==> src/rtl/mem_wb_unit_pkg.sv <==
// Shared types for the memory-access / write-back stage: op codes, FSM states
// and small helpers that classify an op and give its access size.
package mem_wb_unit_pkg;

    localparam int REG_ADDR_W = 5;
    localparam int REG_W      = 32;
    localparam int BYTE_W     = 8;

    typedef enum logic [3:0] {
        MEM_NONE = 4'd0,
        MEM_LB   = 4'd1,
        MEM_LH   = 4'd2,
        MEM_LW   = 4'd3,
        MEM_LBU  = 4'd4,
        MEM_LHU  = 4'd5,
        MEM_SB   = 4'd6,
        MEM_SH   = 4'd7,
        MEM_SW   = 4'd8
    } mem_op_e;

    typedef enum logic [2:0] {
        ST_IDLE  = 3'd0,
        ST_LOAD  = 3'd1,
        ST_LWAIT = 3'd2,
        ST_STORE = 3'd3,
        ST_DONE  = 3'd4
    } state_e;

    function automatic logic is_load(input logic [3:0] op);
        return (op == MEM_LB) || (op == MEM_LH) || (op == MEM_LW) ||
               (op == MEM_LBU) || (op == MEM_LHU);
    endfunction

    function automatic logic is_store(input logic [3:0] op);
        return (op == MEM_SB) || (op == MEM_SH) || (op == MEM_SW);
    endfunction

    // Index of the last byte of the access (access size minus one).
    function automatic logic [1:0] last_idx(input logic [3:0] op);
        case (op)
            MEM_LH, MEM_LHU, MEM_SH: return 2'd1;
            MEM_LW, MEM_SW:          return 2'd3;
            default:                 return 2'd0;
        endcase
    endfunction

endpackage

==> src/rtl/mem_load_ext.sv <==
// Combinational load extension: turns assembled little-endian bytes into the
// register value, sign-extending LB/LH and zero-extending LBU/LHU.
module mem_load_ext
    import mem_wb_unit_pkg::*;
(
    input  logic [REG_W-1:0] raw,
    input  logic [3:0]       op,
    output logic [REG_W-1:0] result
);

    always_comb begin
        case (op)
            MEM_LB:  result = {{24{raw[7]}}, raw[7:0]};
            MEM_LH:  result = {{16{raw[15]}}, raw[15:0]};
            MEM_LBU: result = {24'd0, raw[7:0]};
            MEM_LHU: result = {16'd0, raw[15:0]};
            default: result = raw;
        endcase
    end

endmodule

==> src/rtl/mem_wb_unit.sv <==
// MEM/WB stage: ALU results pass through with one cycle of latency, loads and
// stores are serialised byte by byte over the RAM port while the pipeline stalls.
module mem_wb_unit
    import mem_wb_unit_pkg::*;
#(
    parameter int ADDR_W = 32
) (
    input  logic                  clk,
    input  logic                  rst,
    input  logic                  in_valid,
    input  logic [REG_ADDR_W-1:0] in_wd,
    input  logic                  in_wreg,
    input  logic [REG_W-1:0]      in_wdata,
    input  logic [3:0]            in_mem_op,
    input  logic [ADDR_W-1:0]     in_mem_addr,
    input  logic [REG_W-1:0]      in_store_data,
    output logic [ADDR_W-1:0]     mem_a,
    output logic [BYTE_W-1:0]     mem_dout,
    output logic                  mem_wr,
    input  logic [BYTE_W-1:0]     mem_din,
    output logic                  stall_req,
    output logic [REG_ADDR_W-1:0] waddr,
    output logic [REG_W-1:0]      wdata,
    output logic                  we
);

    state_e                state;
    logic [1:0]            cnt;
    logic [3:0]            op_q;
    logic [REG_ADDR_W-1:0] wd_q;
    logic                  wreg_q;
    logic [ADDR_W-1:0]     addr_q;
    logic [REG_W-1:0]      sdata_q;
    logic [REG_W-1:0]      asm_q;

    logic [1:0]            cap_idx;
    logic [1:0]            cnt_nxt;
    logic [REG_W-1:0]      asm_cap;
    logic [REG_W-1:0]      load_val;
    logic [ADDR_W-1:0]     next_a;
    logic                  accept_mem;

    assign accept_mem = in_valid && (is_load(in_mem_op) || is_store(in_mem_op));

    // stall_req is raised combinationally in the accept cycle so upstream holds.
    assign stall_req = (state == ST_LOAD) || (state == ST_LWAIT) || (state == ST_STORE) ||
                       ((state == ST_IDLE) && accept_mem);

    assign cnt_nxt = cnt + 2'd1;
    assign next_a  = addr_q + ADDR_W'(cnt_nxt);

    // Read data lags the address by one cycle, so LOAD captures byte cnt-1
    // while LWAIT captures the final byte cnt.
    // NOTE: every signal assigned here gets a default first so no latch is inferred.
    always_comb begin
        cap_idx = (state == ST_LWAIT) ? cnt : cnt - 2'd1;
        asm_cap = asm_q;
        asm_cap[{cap_idx, 3'b000} +: 8] = mem_din;
    end

    mem_load_ext u_load_ext (
        .raw    (asm_cap),
        .op     (op_q),
        .result (load_val)
    );

    // NOTE: all state below uses non-blocking assignments so every register
    // samples pre-edge values regardless of statement order.
    always_ff @(posedge clk) begin
        if (rst) begin
            state    <= ST_IDLE;
            cnt      <= 2'd0;
            op_q     <= MEM_NONE;
            wd_q     <= '0;
            wreg_q   <= 1'b0;
            addr_q   <= '0;
            sdata_q  <= '0;
            asm_q    <= '0;
            mem_a    <= '0;
            mem_dout <= '0;
            mem_wr   <= 1'b0;
            waddr    <= '0;
            wdata    <= '0;
            we       <= 1'b0;
        end else begin
            case (state)
                ST_IDLE: begin
                    mem_wr <= 1'b0;
                    if (accept_mem) begin
                        op_q    <= in_mem_op;
                        wd_q    <= in_wd;
                        wreg_q  <= in_wreg;
                        addr_q  <= in_mem_addr;
                        sdata_q <= in_store_data;
                        mem_a   <= in_mem_addr;
                        cnt     <= 2'd0;
                        we      <= 1'b0;
                        if (is_load(in_mem_op)) begin
                            asm_q <= '0;
                            state <= ST_LOAD;
                        end else begin
                            mem_dout <= in_store_data[7:0];
                            mem_wr   <= 1'b1;
                            state    <= ST_STORE;
                        end
                    end else if (in_valid) begin
                        we    <= in_wreg && (in_wd != '0);
                        waddr <= in_wd;
                        wdata <= in_wdata;
                    end else begin
                        we <= 1'b0;
                    end
                end
                ST_LOAD: begin
                    if (cnt != 2'd0) asm_q <= asm_cap;
                    if (cnt == last_idx(op_q)) begin
                        state <= ST_LWAIT;
                    end else begin
                        cnt   <= cnt_nxt;
                        mem_a <= next_a;
                    end
                end
                ST_LWAIT: begin
                    asm_q <= asm_cap;
                    we    <= wreg_q && (wd_q != '0);
                    waddr <= wd_q;
                    wdata <= load_val;
                    state <= ST_DONE;
                end
                ST_STORE: begin
                    if (cnt == last_idx(op_q)) begin
                        mem_wr <= 1'b0;
                        state  <= ST_DONE;
                    end else begin
                        cnt      <= cnt_nxt;
                        mem_a    <= next_a;
                        mem_dout <= sdata_q[{cnt_nxt, 3'b000} +: 8];
                    end
                end
                ST_DONE: begin
                    we    <= 1'b0;
                    state <= ST_IDLE;
                end
                default: state <= ST_IDLE;
            endcase
        end
    end

endmodule

==> config.mk <==
export PLATFORM = ihp-sg13g2
export DESIGN_NAME = mem_wb_unit
export DESIGN_NICKNAME = d
export VERILOG_FILES = /design/src/rtl/mem_wb_unit_pkg.sv /design/src/rtl/mem_load_ext.sv /design/src/rtl/mem_wb_unit.sv
export SDC_FILE = /design/constraint.sdc
export NUM_CORES = 1
export LEC_CHECK = 0
export BUFFER_PORTS_ARGS = -buffer_cell sg13g2_buf_4
export CAP_MARGIN = 20
export CELL_PAD_IN_SITES_DETAIL_PLACEMENT = 0
export CELL_PAD_IN_SITES_GLOBAL_PLACEMENT = 2
export CORE_AREA = 18 18 273 340
export CTS_BUF_LIST = sg13g2_buf_16
export DETAILED_ROUTE_END_ITERATION = 10
export DIE_AREA = 0 0 291 358
export PLACE_DENSITY_LB_ADDON = 0.1
export SETUP_SLACK_MARGIN = 0.4
export SYNTH_ARGS = -nofsm -noshare
export SYNTH_HDL_FRONTEND = slang
export SYNTH_SLANG_ARGS = --single-unit
export TNS_END_PERCENT = 100
==> constraint.sdc <==
create_clock -name clk -period 2.3 [get_ports clk]
set_input_delay 0.23 -clock clk [delete_from_list [all_inputs] [get_ports clk]]
set_output_delay 0.23 -clock clk [all_outputs]
set_load 0.01 [all_outputs]
Word level (Yosys, flattened, before mapping)
Cells that the tools add are included.
{"block": "word_totals", "register_bits": 190, "in_bits": 117, "output_inout_bits": 80, "word_cells": 126}
{"block": "op_classes", "addsub": 4, "n_eq_ne": 31, "n_shift": 3, "n_mux": 42, "reduce_logical": 32}
{"operator": "2-to-1 mux 32 bit", "n": 8}
{"operator": "one-hot mux 32 bit (3 select lines)", "n": 2}
{"operator": "one-hot mux 32 bit (4 select lines)", "n": 1}
{"operator": "one-hot mux 32 bit (2 select lines)", "n": 1}
{"operator": "adder 32 x 2 -> 32 bit", "n": 1}
{"operator": "bitwise mux 32 bit", "n": 1}
{"operator": "variable shift 8 x 7 -> 32 bit, first input constant", "n": 1}
{"operator": "indexed part select 32 x 6 -> 8 bit", "n": 1}
{"operator": "indexed part select 8 x 7 -> 32 bit", "n": 1}
{"operator": "== test 4 x 3 -> 1 bit, second input constant", "n": 7}
{"operator": "2-to-1 mux 8 bit", "n": 3}
{"operator": "2-to-1 mux 2 bit", "n": 9}
{"operator": "== test 4 x 2 -> 1 bit, second input constant", "n": 4}
{"operator": "one-hot mux 8 bit (2 select lines)", "n": 1}
{"operator": "!= test 2 bit, second input constant", "n": 6}
{"operator": "one-hot mux 3 bit (4 select lines)", "n": 1}
{"operator": "AND reduction 4 bit", "n": 3}
{"operator": "logical OR 1 bit", "n": 10}
{"operator": "2-to-1 mux 5 bit", "n": 2}
{"operator": "one-hot mux 5 bit (2 select lines)", "n": 1}
{"operator": "nonzero test 5 bit", "n": 2}
{"operator": "2-to-1 mux 3 bit", "n": 3}
{"operator": "nonzero test 3 bit", "n": 3}
{"operator": "== test 4 x 1 -> 1 bit, second input constant", "n": 2}
{"operator": "21 further kinds", "n": 38}

Logic depth before layout (Yosys ltp)
Gate-level depths: netlist (run 1).
{"block": "logic_depth", "depth_word": 9, "depth_mapped": 12}

Hierarchy
From an unflattened synthesis (run 1), not the netlist that was laid out.
{"block": "hier_totals", "cells_unflattened": 1220, "area_unflattened_um2": 19685.4}
{"module": "mem_wb_unit", "n_inst": 1, "cells_each": 1175, "area_per_inst_um2": 19153.8}
{"module": "mem_load_ext", "n_inst": 1, "cells_each": 45, "area_per_inst_um2": 531.6}

Worst setup path before layout (run 1)
OpenSTA, ideal clock, no wires.
{"block": "synth_timing", "path_kind": "input to register", "from": "input port in_mem_op[0]", "to": "register cnt[0]", "setup_ns": 0.117, "arrival_ns": 1.155, "slack_ns": 1.028, "path_stages": 9, "path_buffers": 3, "path_cell_list": "nor3_2 -> xnor2_1 -> and2_1 -> buf_2 -> a221oi_1 -> buf_4 -> buf_8 -> mux2_1 -> and2_1"}
{"block": "synth_between", "elab_chain_len": 9}
{"item": "from (decl)", "line": "mem_wb_unit.sv:14", "source": "input logic [3:0] in_mem_op,"}
{"item": "== test 4 x 1 -> 1 bit / == test 4 x 2 -> 1 bit (equally long branches)", "line": "mem_wb_unit_pkg.sv:30", "source": "return (op == MEM_LB) || (op == MEM_LH) || (op == MEM_LW) ||"}
{"item": "logical OR 1 bit (3 in a row)", "line": "mem_wb_unit_pkg.sv:30"}
{"item": "logical OR 1 bit", "line": "mem_wb_unit_pkg.sv:31", "source": "(op == MEM_LBU) || (op == MEM_LHU);"}
{"item": "logical OR 1 bit (*)", "line": "mem_wb_unit.sv:43", "source": "assign accept_mem = in_valid && (is_load(in_mem_op) || is_store(in_mem_op));"}
{"item": "logical AND 1 bit (*)", "line": "mem_wb_unit.sv:43"}
{"item": "!= test 2 bit (no source line) (*)"}
{"item": "AND reduction 4 bit (no source line) (*)"}
{"item": "to (signal assigned)", "line": "mem_wb_unit.sv:119", "source": "cnt <= cnt_nxt;"}
{"item": "to (signal assigned)", "line": "mem_wb_unit.sv:135", "source": "cnt <= cnt_nxt;"}
{"item": "to (decl)", "line": "mem_wb_unit.sv:28", "source": "logic [1:0] cnt;"}
Mark *: on every way between the ends. The rest lies on a longest branch, timed or not.
A chain may end at the register's enable or synchronous reset.

Final worst setup path (run 1)
{"block": "layout_timing", "from": "register state[2]", "to": "register asm_q[3]"}
{"block": "layout_between", "elab_chain_len": 7}
{"item": "from (decl)", "line": "mem_wb_unit.sv:27", "source": "state_e state;"}
{"item": "from (signal assigned)", "line": "mem_wb_unit.sv:71", "source": "state <= ST_IDLE;"}
{"item": "from (signal assigned)", "line": "mem_wb_unit.sv:100", "source": "state <= ST_LOAD;"}
{"item": "from (signal assigned)", "line": "mem_wb_unit.sv:104", "source": "state <= ST_STORE;"}
{"item": "== test 3 x 2 -> 1 bit", "line": "mem_wb_unit.sv:56, mem_wb_unit.sv:86"}
{"item": "2-to-1 mux 2 bit", "line": "mem_wb_unit.sv:56", "source": "cap_idx = (state == ST_LWAIT) ? cnt : cnt - 2'd1;"}
{"item": "negator 5 -> 7 bit", "line": "mem_wb_unit.sv:58", "source": "asm_cap[{cap_idx, 3'b000} +: 8] = mem_din;"}
{"item": "indexed part select 8 x 7 -> 32 bit / variable shift 8 x 7 -> 32 bit (equally long branches)", "line": "mem_wb_unit.sv:58"}
{"item": "bitwise mux 32 bit", "line": "mem_wb_unit.sv:58"}
{"item": "2-to-1 mux 32 bit", "line": "mem_wb_unit.sv:115", "source": "if (cnt != 2'd0) asm_q <= asm_cap;"}
{"item": "one-hot mux 32 bit (3 select lines)", "line": "mem_wb_unit.sv:86", "source": "case (state)"}
{"item": "to (signal assigned)", "line": "mem_wb_unit.sv:115"}
{"item": "to (signal assigned)", "line": "mem_wb_unit.sv:124", "source": "asm_q <= asm_cap;"}
{"item": "to (decl)", "line": "mem_wb_unit.sv:34", "source": "logic [REG_W-1:0] asm_q;"}
Several ways; a longest one is shown, not always the timed one. The select of a mux whose other input is x is not followed.

==> flow_metrics.env, run 1 <==
export IMPL_min_path_cells=3
export IMPL_totalPowerFinal_mw=12.3
export IMPL_htree_levels=5
export IMPL_r2r_start="state[2]"
export IMPL_vias=10100
export IMPL_clockRootBuffer="buf_16"
export IMPL_powerDensity_mw_per_mm2=466
export IMPL_die_x_um=291
export IMPL_core_mm2=0.0808
export IMPL_place_area_mm2=0.0241
export IMPL_drt_iter0_markers=376
export IMPL_end_kind="flop"
export IMPL_setup_violations=0
export IMPL_io_pins=197
export IMPL_dpl_cell_count=1716
export IMPL_crit_start="state[2]"
export IMPL_drc=0
export IMPL_rr_endpoint="asm_q[3]"
export IMPL_path_max_fanout=8
export IMPL_portBuffers=196
export IMPL_synth_top_cells_by_count="226 x nand2_1, 190 x dfrbpq_1, 160 x o21ai_1"
export IMPL_diodes=0
export IMPL_setup_tns_ns=0
export IMPL_dp_final_hpwl_um=45200
export IMPL_ys_seq_area_share_pct=46.2
export IMPL_synth_top_area_share_pct=46.2
export IMPL_tritoncts="done"
export IMPL_die_h_um=358
export IMPL_crit_required_ns=2.48
export IMPL_ys_warn_count=1
export IMPL_netlist_area_mm2=0.0201
export IMPL_track_usage_pct=7.06
export IMPL_critPathLaunchType="flop"
export IMPL_hold_end="sdata_q[8]"
export IMPL_drive_above_1_share_pct=16.3
export IMPL_worstSetupPathType="reg -> reg"
export IMPL_fp_dieArea_mm2=0.104
export IMPL_period_share_pct=79.3
export IMPL_hold_viol=0
export IMPL_wl_metal4_um=530
export IMPL_yosys_top_cells_area="dfrbpq_1 46%, nand2_1 8.1%, o21ai_1 7.2%, a21oi_1 5.3%, nand4_1 2.1%"
export IMPL_status="finished with violations"
export IMPL_worstPathCellList="buf_1 -> or2_1 -> buf_1 -> o21ai_1 -> buf_1 -> nand2_1 -> buf_1 -> nor2_1 -> o21ai_1 -> nand2_1"
export IMPL_slowest_delay_ns=0.31
export IMPL_grt_setup_unrepaired="true"
export IMPL_peakVddDrop_uv=22100
export IMPL_violations="fanout limit"
export IMPL_tapCellCount=0
export IMPL_place_gp_congestion=0.502
export IMPL_fmax_mhz=549
export IMPL_avgRoutedWirePerCell_um=31.3
export IMPL_relSlewSlack_pct=80.4
export IMPL_crit_family="simple AND/OR/NAND/NOR gates"
export IMPL_grt_pass1_wl_um=82000
export IMPL_reg2regPathDepth=10
export IMPL_fin_util_pct=32.7
export IMPL_final_min_clock_period_ns=1.82
export IMPL_slowest_stage="nand2_1"
export IMPL_antenna_found_initial=0
export IMPL_numCtsBuffers=49
export IMPL_drv_cap=0
export IMPL_grt_max_degree=17
export IMPL_drt_total_wl_um=55600
export IMPL_via_per_inst=5.67
export IMPL_clock_path_buffers=3
export IMPL_slew_violations=0
export IMPL_ant_nets=0
export IMPL_wl_metal3_um=25700
export IMPL_worst_pin_slew_ns=0.492
export IMPL_synth_main_ff_cell="dfrbpq_1"
export IMPL_final_cells=1774
export IMPL_clkTransAtPathRegs_ns=0.02
export IMPL_yosysTopAreaCell="dfrbpq_1"
export IMPL_metal2Wirelength_um=29300
export IMPL_cp_common_cell="buf_1"
export IMPL_power_leakage_nw=3530
export IMPL_grt_pass1_vias=11000
export IMPL_hold_start="in_store_data[8]"
export IMPL_synth_cell_types=37
export IMPL_clock_latency_ns=0.30
export IMPL_start_util_pct=24.9
export IMPL_synth_seq_cells=190
export IMPL_gr_total_overflow=0
export IMPL_nNetsFinal=1891
export IMPL_cts_sinks=190
export IMPL_fanout_violations=1
export IMPL_skew_ns=0.00790
export IMPL_rows=84
export IMPL_stdcell_area_mm2=0.0265
export IMPL_arrival_ns=2.00
export IMPL_hold_class="in -> reg"
export IMPL_synthCells=1315
export IMPL_hold_buffers=0
export IMPL_area_growth_syn_to_layout_pct=31.3
export IMPL_ff2ff_setup_slack_ns=0.48
export IMPL_synth_most_common_cell="nand2_1"
export IMPL_path_buf_inv=4
export IMPL_first_pass_iters=4
export IMPL_syn_area_per_cell_um2=15.3
-- per-layer routing --
layer | up-vias | track usage, % | part of all wire [%]
Metal4 | 4 | 0 | 0.95
Metal2 | 4557 | 17.1 | 53
Metal3 | 87 | 11.7 | 46
Metal5 | - | 0 | 0.018
Metal1 | 5419 | - | -
-- logic make-up (layout without fill, tap and decap cells) --
group / Yosys count / count (layout) / synth area share [%]
AND/OR/NAND/NOR: 547 / 547 / 23.6
AO/OA/AOI/OAI: 354 / 354 / 17.2
flip-flops: 190 / 190 / 46.2
buffers and inverters: 166 / 436 / 7.57
XOR/XNOR: 29 / 29 / 2.09
multiplexers: 28 / 28 / 3.31
other: 1 / 190 / 0.0360
-- layout by cell type (no fill, tap or decap), types with 10 or more instances in the layout --
master,count
o21ai_1,160
inv_1,34
or3_1,10
a221oi_1,14
nor2b_1,32
buf_4,198
mux2_1,20
nand3_1,45
nand2_1,226
and2_1,37
nor2_1,54
buf_2,13
nor3_2,16
nor3_1,31
nand4_1,39
nand2b_1,16
a21oi_1,117
buf_1,139
a21o_1,26
dfrbpq_1,190
xnor2_1,27
or2_1,18
a22oi_1,34
buf_16,49
tiehi,190
-- metrics by stage --
| stage | hold slack [ns] | worst slack, ns |
|---|---|---|
| 5_1_grt | 0.0565 | 0.354 |
| 4_1_cts | 0.0466 | 0.436 |
| 3_5_place_dp | 0.280 | 0.447 |
| 2_1_floorplan | 0.274 | 1.03 |
| 6_report | 0.0996 | 0.477 |
| 3_3_place_gp | 0.277 | 0.472 |
-- final cells by class --
| type | count | area [µm²] |
|---|---|---|
| multi-input cells | 958 | 9320 |
| clock inverters | 2 | 10.9 |
| tie cells | 190 | 1380 |
| repair buffers | 351 | 4020 |
| inverters | 34 | 189 |
| fillers | 5425 | 54300 |
| clock buffers | 49 | 2220 |
| flip-flops and latches | 190 | 9310 |
-- what timing repair did --
item | CTS | global route
resized for setup | 0 | 10
endpoints found under the hold margin | 0 | 0
setup endpoints to repair | 0 | 66
setup buffers | 0 | 7
-- registers in the layout, summed over array words and instances, names as in the netlist --
name      flops
mem_wr        1
wreg_q        1
mem_a        32
wdata        32
state         3
addr_q       32
op_q          4
wd_q          5
mem_dout      8
waddr         5
sdata_q      32
cnt           2
we            1
asm_q        32
-- worst max-delay path by stage --
stage | end | slack [ns] | depth (start not counted)
2_1_floorplan | cnt[0] | 1.03 | 9
3_3_place_gp | wdata[22] | 0.47 | 9
3_5_place_dp | mem_a[23] | 0.45 | 9
4_1_cts | mem_a[6] | 0.44 | 9
5_1_grt | mem_a[23] | 0.35 | 10
6_report | asm_q[3] | 0.48 | 10
-- report_power, final --
part	switching, mW	internal [mW]
Clock	1.26	3.09
Combinational	1.44	1.11
Sequential	0.236	5.17
Total	2.94	9.37
-- worst min-delay path, stage by stage --
cell and delay [ns]:
buf_4 0.06, nand2_1 0.03, a21oi_1 0.05
Note: power is estimated with default switching activity, not from simulation.
==> run 2, diff against run 1 <==
clock period = 1.5 ns   (was 2.3 ns; I/O delays follow)
==> flow_metrics.env, run 2 (synthesis gave the netlist of run 1 again) <==
export IMPL_drv_cap=0
export IMPL_end_kind="flop"
export IMPL_fmax_mhz=703
export IMPL_intPower_mw=16.4
export IMPL_drt_total_wl_um=58700
export IMPL_grt_busiest_layer="Metal2"
export IMPL_violations="fanout limit"
export IMPL_htree_levels=5
export IMPL_period_share_pct=94.8
export IMPL_pwr_share_clk_pct=31.1
export IMPL_relSlewSlack_pct=86.5
export IMPL_powerDensity_mw_per_mm2=665
export IMPL_status="finished with violations"
export IMPL_cts_sinks=190
export IMPL_clkTransAtPathRegs_ns=0.02
export IMPL_clock_path_buffers=3
export IMPL_area_growth_syn_to_layout_pct=60.4
export IMPL_power_switching_mw=5.13
export IMPL_metal3_usage_pct=12.1
export IMPL_grt_pass1_wl_um=86800
export IMPL_io_pins=197
export IMPL_critPathLaunchType="flop"
export IMPL_core_mm2=0.0808
export IMPL_layout_commonest_cell="buf_4"
export IMPL_power_frac_comb_pct=30.2
export IMPL_nNetsFinal=2120
export IMPL_avgRoutedWirePerCell_um=29.3
export IMPL_rr_endpoint="cnt[0]"
export IMPL_min_path_cells=3
export IMPL_portBuffers=196
export IMPL_gr_total_overflow=0
export IMPL_slew_violations=0
export IMPL_final_cells=2003
export IMPL_rows=84
export IMPL_grt_max_degree=17
export IMPL_path_max_fanout=8
export IMPL_ff2ff_setup_slack_ns=0.08
export IMPL_drive_above_1_share_pct=32.9
export IMPL_fanout_violations=1
export IMPL_clockRootBuffer="buf_16"
export IMPL_tapCellCount=0
export IMPL_fp_dieArea_mm2=0.104
export IMPL_dpl_cell_count=1796
export IMPL_ant_nets=0
export IMPL_stdcell_area_mm2=0.0323
export IMPL_grt_setup_unrepaired="true"
export IMPL_metal2_usage_pct=18.1
export IMPL_reg2regPathDepth=8
export IMPL_die_h_um=358
export IMPL_grt_use_metal4_pct=0.0206
export IMPL_via_per_inst=5.53
export IMPL_drt_iter0_markers=507
export IMPL_place_area_mm2=0.0252
export IMPL_tritoncts="done"
export IMPL_vias=11100
export IMPL_p_seq_share_pct=38.7
export IMPL_peakVddDrop_uv=21100
export IMPL_start_util_pct=24.9
export IMPL_crit_required_ns=1.69
export IMPL_n_fill_cell=5088
export IMPL_crit_path_end="cnt[0]"
export IMPL_hold_viol=0
export IMPL_power_leakage_nw=3290
export IMPL_track_usage_pct=7.39
export IMPL_drc=0
export IMPL_hold_class="in -> reg"
export IMPL_final_cell_mix="211 x buf_4, 190 x tiehi, 178 x dfrbpq_1"
export IMPL_hold_slack_ns=0.0428
export IMPL_switching_share_pct=23.9
export IMPL_antenna_found_initial=0
export IMPL_dp_final_hpwl_um=46200
export IMPL_final_min_clock_period_ns=1.42
export IMPL_numCtsBuffers=49
export IMPL_setup_tns_ns=0
export IMPL_die_x_um=291
export IMPL_diodes=0
export IMPL_r2r_start="op_q[0]"
export IMPL_setup_violations=0
export IMPL_first_pass_iters=6
export IMPL_place_gp_congestion=0.502
export IMPL_crit_start="op_q[0]"
export IMPL_skew_ns=0.00502
export IMPL_clock_latency_ns=0.30
export IMPL_grt_pass1_vias=11900
export IMPL_worst_pin_slew_ns=0.339
export IMPL_arrival_ns=1.61
export IMPL_worstSetupPathType="reg -> reg"
[run 2: cell types whose count changed in the layout (fill, tap and decap cells not counted), sizes merged]
cell	before	now
buf	400	571
dlygate4sd3	0	58
[run 2: cell type report]
class / instances / area, µm² / area share [%]
multi-input combinational: 958 / 10300 / 32.0
timing repair buffer: 580 / 8830 / 27.3
inverter: 34 / 205 / 0.635
clock buffer: 49 / 2220 / 6.88
tie: 190 / 1380 / 4.27
clock inverter: 2 / 10.9 / 0.0337
sequential: 190 / 9330 / 28.9
[run 2: worst min path at each step]
stage / slack (ns) / end / startpoint
floorplan: 0.26 / addr_q[0] / in_mem_addr[0]
global placement: 0.27 / wdata[14] / wdata[14]
detailed placement: 0.28 / wdata[14] / wdata[14]
CTS: 0.0003 / addr_q[18] / in_mem_addr[18]
global route: 0.003 / sdata_q[15] / in_store_data[15]
finish: 0.04 / addr_q[18] / in_mem_addr[18]
[run 2: power groups by stage]
stage | combinational, mW | clock (mW) | sequential [mW]
global route | 7.02 | 7.02 | 8.39
CTS | 5.72 | 6.80 | 8.32
detailed placement | 4.38 | 0 | 8.35
floorplan | 2.59 | 0 | 8.30
finish | 6.49 | 6.68 | 8.31
global placement | 4.37 | 0 | 8.35
[run 2: metal layers]
| layer | vias up | routed length [µm] |
|---|---|---|
| Metal5 | - | 0 |
| Metal4 | 0 | 688 |
| Metal3 | 138 | 26700 |
| Metal2 | 5045 | 31300 |
| Metal1 | 5890 | - |
[run 2: critical path: stages, from the launching register on]
cell and delay, ns:
dfrbpq_2 0.21, or2_1 0.14, nor4_2 0.18, nor3_2 0.08, a221oi_1 0.22, buf_8 0.17, buf_8 0.09, mux2_1 0.15
and2_1 0.07
[run 2: metrics by stage]
stage,worst slack [ns],util (%),power [mW]
after floorplan,0.238,-,10.9
after detailed placement,-0.0711,31.2,12.7
final,0.0777,40.0,21.5
after CTS,0.0546,38.0,20.8
after global routing,-0.0366,40.0,22.4
after global placement,-0.0504,31.2,12.7
[run 2: timing repair]
action                     CTS  global route
setup buffers               71            27
pin swaps                  107           110
hold endpoints to repair    56             2
gates resized for setup    268           186
gates cloned                 0             0
hold buffers                56             2
setup endpoints to repair  191           191
==> run 3, diff against run 2 <==
CORE_AREA = 18 18 263 266   (was 18 18 273 340)
DIE_AREA = 0 0 281 284   (was 0 0 291 358)
==> flow_metrics.env, run 3 (synthesis gave the netlist of run 1 again) <==
export IMPL_status="finished with violations"
export IMPL_violations="fanout limit, setup timing"
export IMPL_clockRootBuffer="buf_16"
export IMPL_peakVddDrop_uv=14300
export IMPL_hold_class="in -> reg"
export IMPL_period_share_pct=112
export IMPL_wl_metal3_um=24500
export IMPL_end_kind="flop"
export IMPL_powerDensity_mw_per_mm2=660
export IMPL_metal2Wirelength_um=27500
export IMPL_track_usage_pct=8.61
export IMPL_grt_max_degree=17
export IMPL_worstPathCellList="buf_1 -> and2_1 -> a221oi_1 -> buf_2 -> buf_2 -> nand4_1 -> buf_4 -> buf_1 -> buf_8 -> or3_1 -> and3_1 -> o21ai_1"
export IMPL_vias=10700
export IMPL_tritoncts="done"
export IMPL_path_max_fanout=5
export IMPL_fin_util_pct=51.9
export IMPL_portBuffers=196
export IMPL_critPathLaunchType="flop"
export IMPL_slowest_delay_ns=0.22
export IMPL_path_buf_inv=6
export IMPL_start_util_pct=33.6
export IMPL_worstSetupPathType="reg -> reg"
export IMPL_skew_ns=0.00681
export IMPL_crit_required_ns=1.67
export IMPL_avgRoutedWirePerCell_um=26.9
export IMPL_final_cell_mix="210 x buf_4, 190 x tiehi, 179 x dfrbpq_1"
export IMPL_worst_pin_slew_ns=0.316
export IMPL_fmax_mhz=594
export IMPL_setup_violations=22
export IMPL_antenna_found_initial=0
export IMPL_drv_cap=0
export IMPL_area_growth_syn_to_layout_pct=54.6
export IMPL_slowest_stage="a221oi_1"
export IMPL_setup_tns_ns=-1.60
export IMPL_numCtsBuffers=49
export IMPL_arrival_ns=1.86
export IMPL_cts_sinks=190
export IMPL_clock_latency_ns=0.30
export IMPL_n_fill_cell=3467
export IMPL_dp_final_hpwl_um=40700
export IMPL_first_pass_iters=4
export IMPL_via_per_inst=5.49
export IMPL_drc=0
export IMPL_die_x_um=281
export IMPL_layout_commonest_cell="buf_4"
export IMPL_final_min_clock_period_ns=1.68
export IMPL_drive_above_1_share_pct=30.8
export IMPL_grt_pass1_vias=11400
export IMPL_clkTransAtPathRegs_ns=0.02
export IMPL_io_pins=197
export IMPL_grt_setup_unrepaired="true"
export IMPL_die_h_um=284
export IMPL_rows=65
export IMPL_htree_levels=5
export IMPL_tapCellCount=0
export IMPL_power_leakage_nw=2060
export IMPL_ant_nets=0
export IMPL_relSlewSlack_pct=87.4
export IMPL_nNetsFinal=2072
export IMPL_hold_viol=0
export IMPL_fp_dieArea_mm2=0.0798
export IMPL_place_gp_congestion=0.524
export IMPL_diodes=0
export IMPL_core_mm2=0.0600
export IMPL_wl_metal4_um=557
export IMPL_drt_total_wl_um=52600
export IMPL_grt_pass1_wl_um=79700
export IMPL_hold_slack_ns=0.0349
export IMPL_clock_path_buffers=3
export IMPL_gr_total_overflow=0
export IMPL_drt_iter0_markers=486
export IMPL_slew_violations=0
export IMPL_setup_ws_ns=-0.185
export IMPL_fanout_violations=1
export IMPL_crit_family="buffers and inverters"
run 3: cell types whose count changed in the layout (fill, tap and decap cells not counted), sizes merged:
| cell | before | now |
|---|---|---|
| buf | 571 | 523 |
run 3: per-layer routing:
layer	GRT usage [%]	share of wire, %	vias to the layer above
Metal1	-	-	5780
Metal2	20.4	52	4833
Metal3	14.6	47	120
Metal4	0.0434	1.1	0
Metal5	0	0	-
run 3: per-stage QoR:
stage / total power, mW / setup WS, ns / cells / instance area [µm²]
after global placement: 12.6 / -0.245 / 1778 / 25100
after floorplan: 10.9 / 0.238 / 1504 / 21900
final: 20.6 / -0.185 / 1955 / 31200
after global routing: 21.4 / -0.279 / 1955 / 31200
after detailed placement: 12.6 / -0.293 / 1780 / 25100
after CTS: 20.2 / -0.194 / 1924 / 30000
run 3: cell type report:
| cell class | instances | area [µm²] | share of cell area, % |
|---|---|---|---|
| clock buffers | 49 | 2220 | 7.13 |
| clock inverters | 2 | 10.9 | 0.0349 |
| flip-flops and latches | 190 | 9330 | 29.9 |
| multi-input cells | 958 | 10200 | 32.7 |
| repair buffers | 532 | 7840 | 25.2 |
| inverters | 34 | 189 | 0.606 |
| tie cells | 190 | 1380 | 4.43 |
run 3: final timing paths:
kind                        start          to  slack, ns  depth (start not counted)
setup / recovery           cnt[0]   mem_a[18]      -0.18                         12
hold / removal    in_mem_addr[30]  addr_q[30]       0.03                          3
setup reg to reg           cnt[0]   mem_a[18]      -0.18                         12
hold reg to reg         wdata[27]   wdata[27]       0.28                          2
run 3: report_power, final:
group	total, mW	internal, mW	switching (mW)
combinational	5.63	3.03	2.59
sequential	8.29	7.94	0.350
clock	6.63	4.73	1.90
total	20.6	15.7	4.84
run 3: what timing repair did:
item                       4_1_cts  5_1_grt
setup buffers                   41       25
hold endpoints to repair        52        6
setup endpoints to repair      189      191
gates resized for setup        219      124
hold buffers                    52        6
pin swaps                      107      111
run 3: worst register-to-register path: cells and delay by family, from the launching register on:
family,cells,stage delay (ns)
buf+inv,6,0.63
simple gates,4,0.45
compound gates,2,0.29
flops,1,0.19
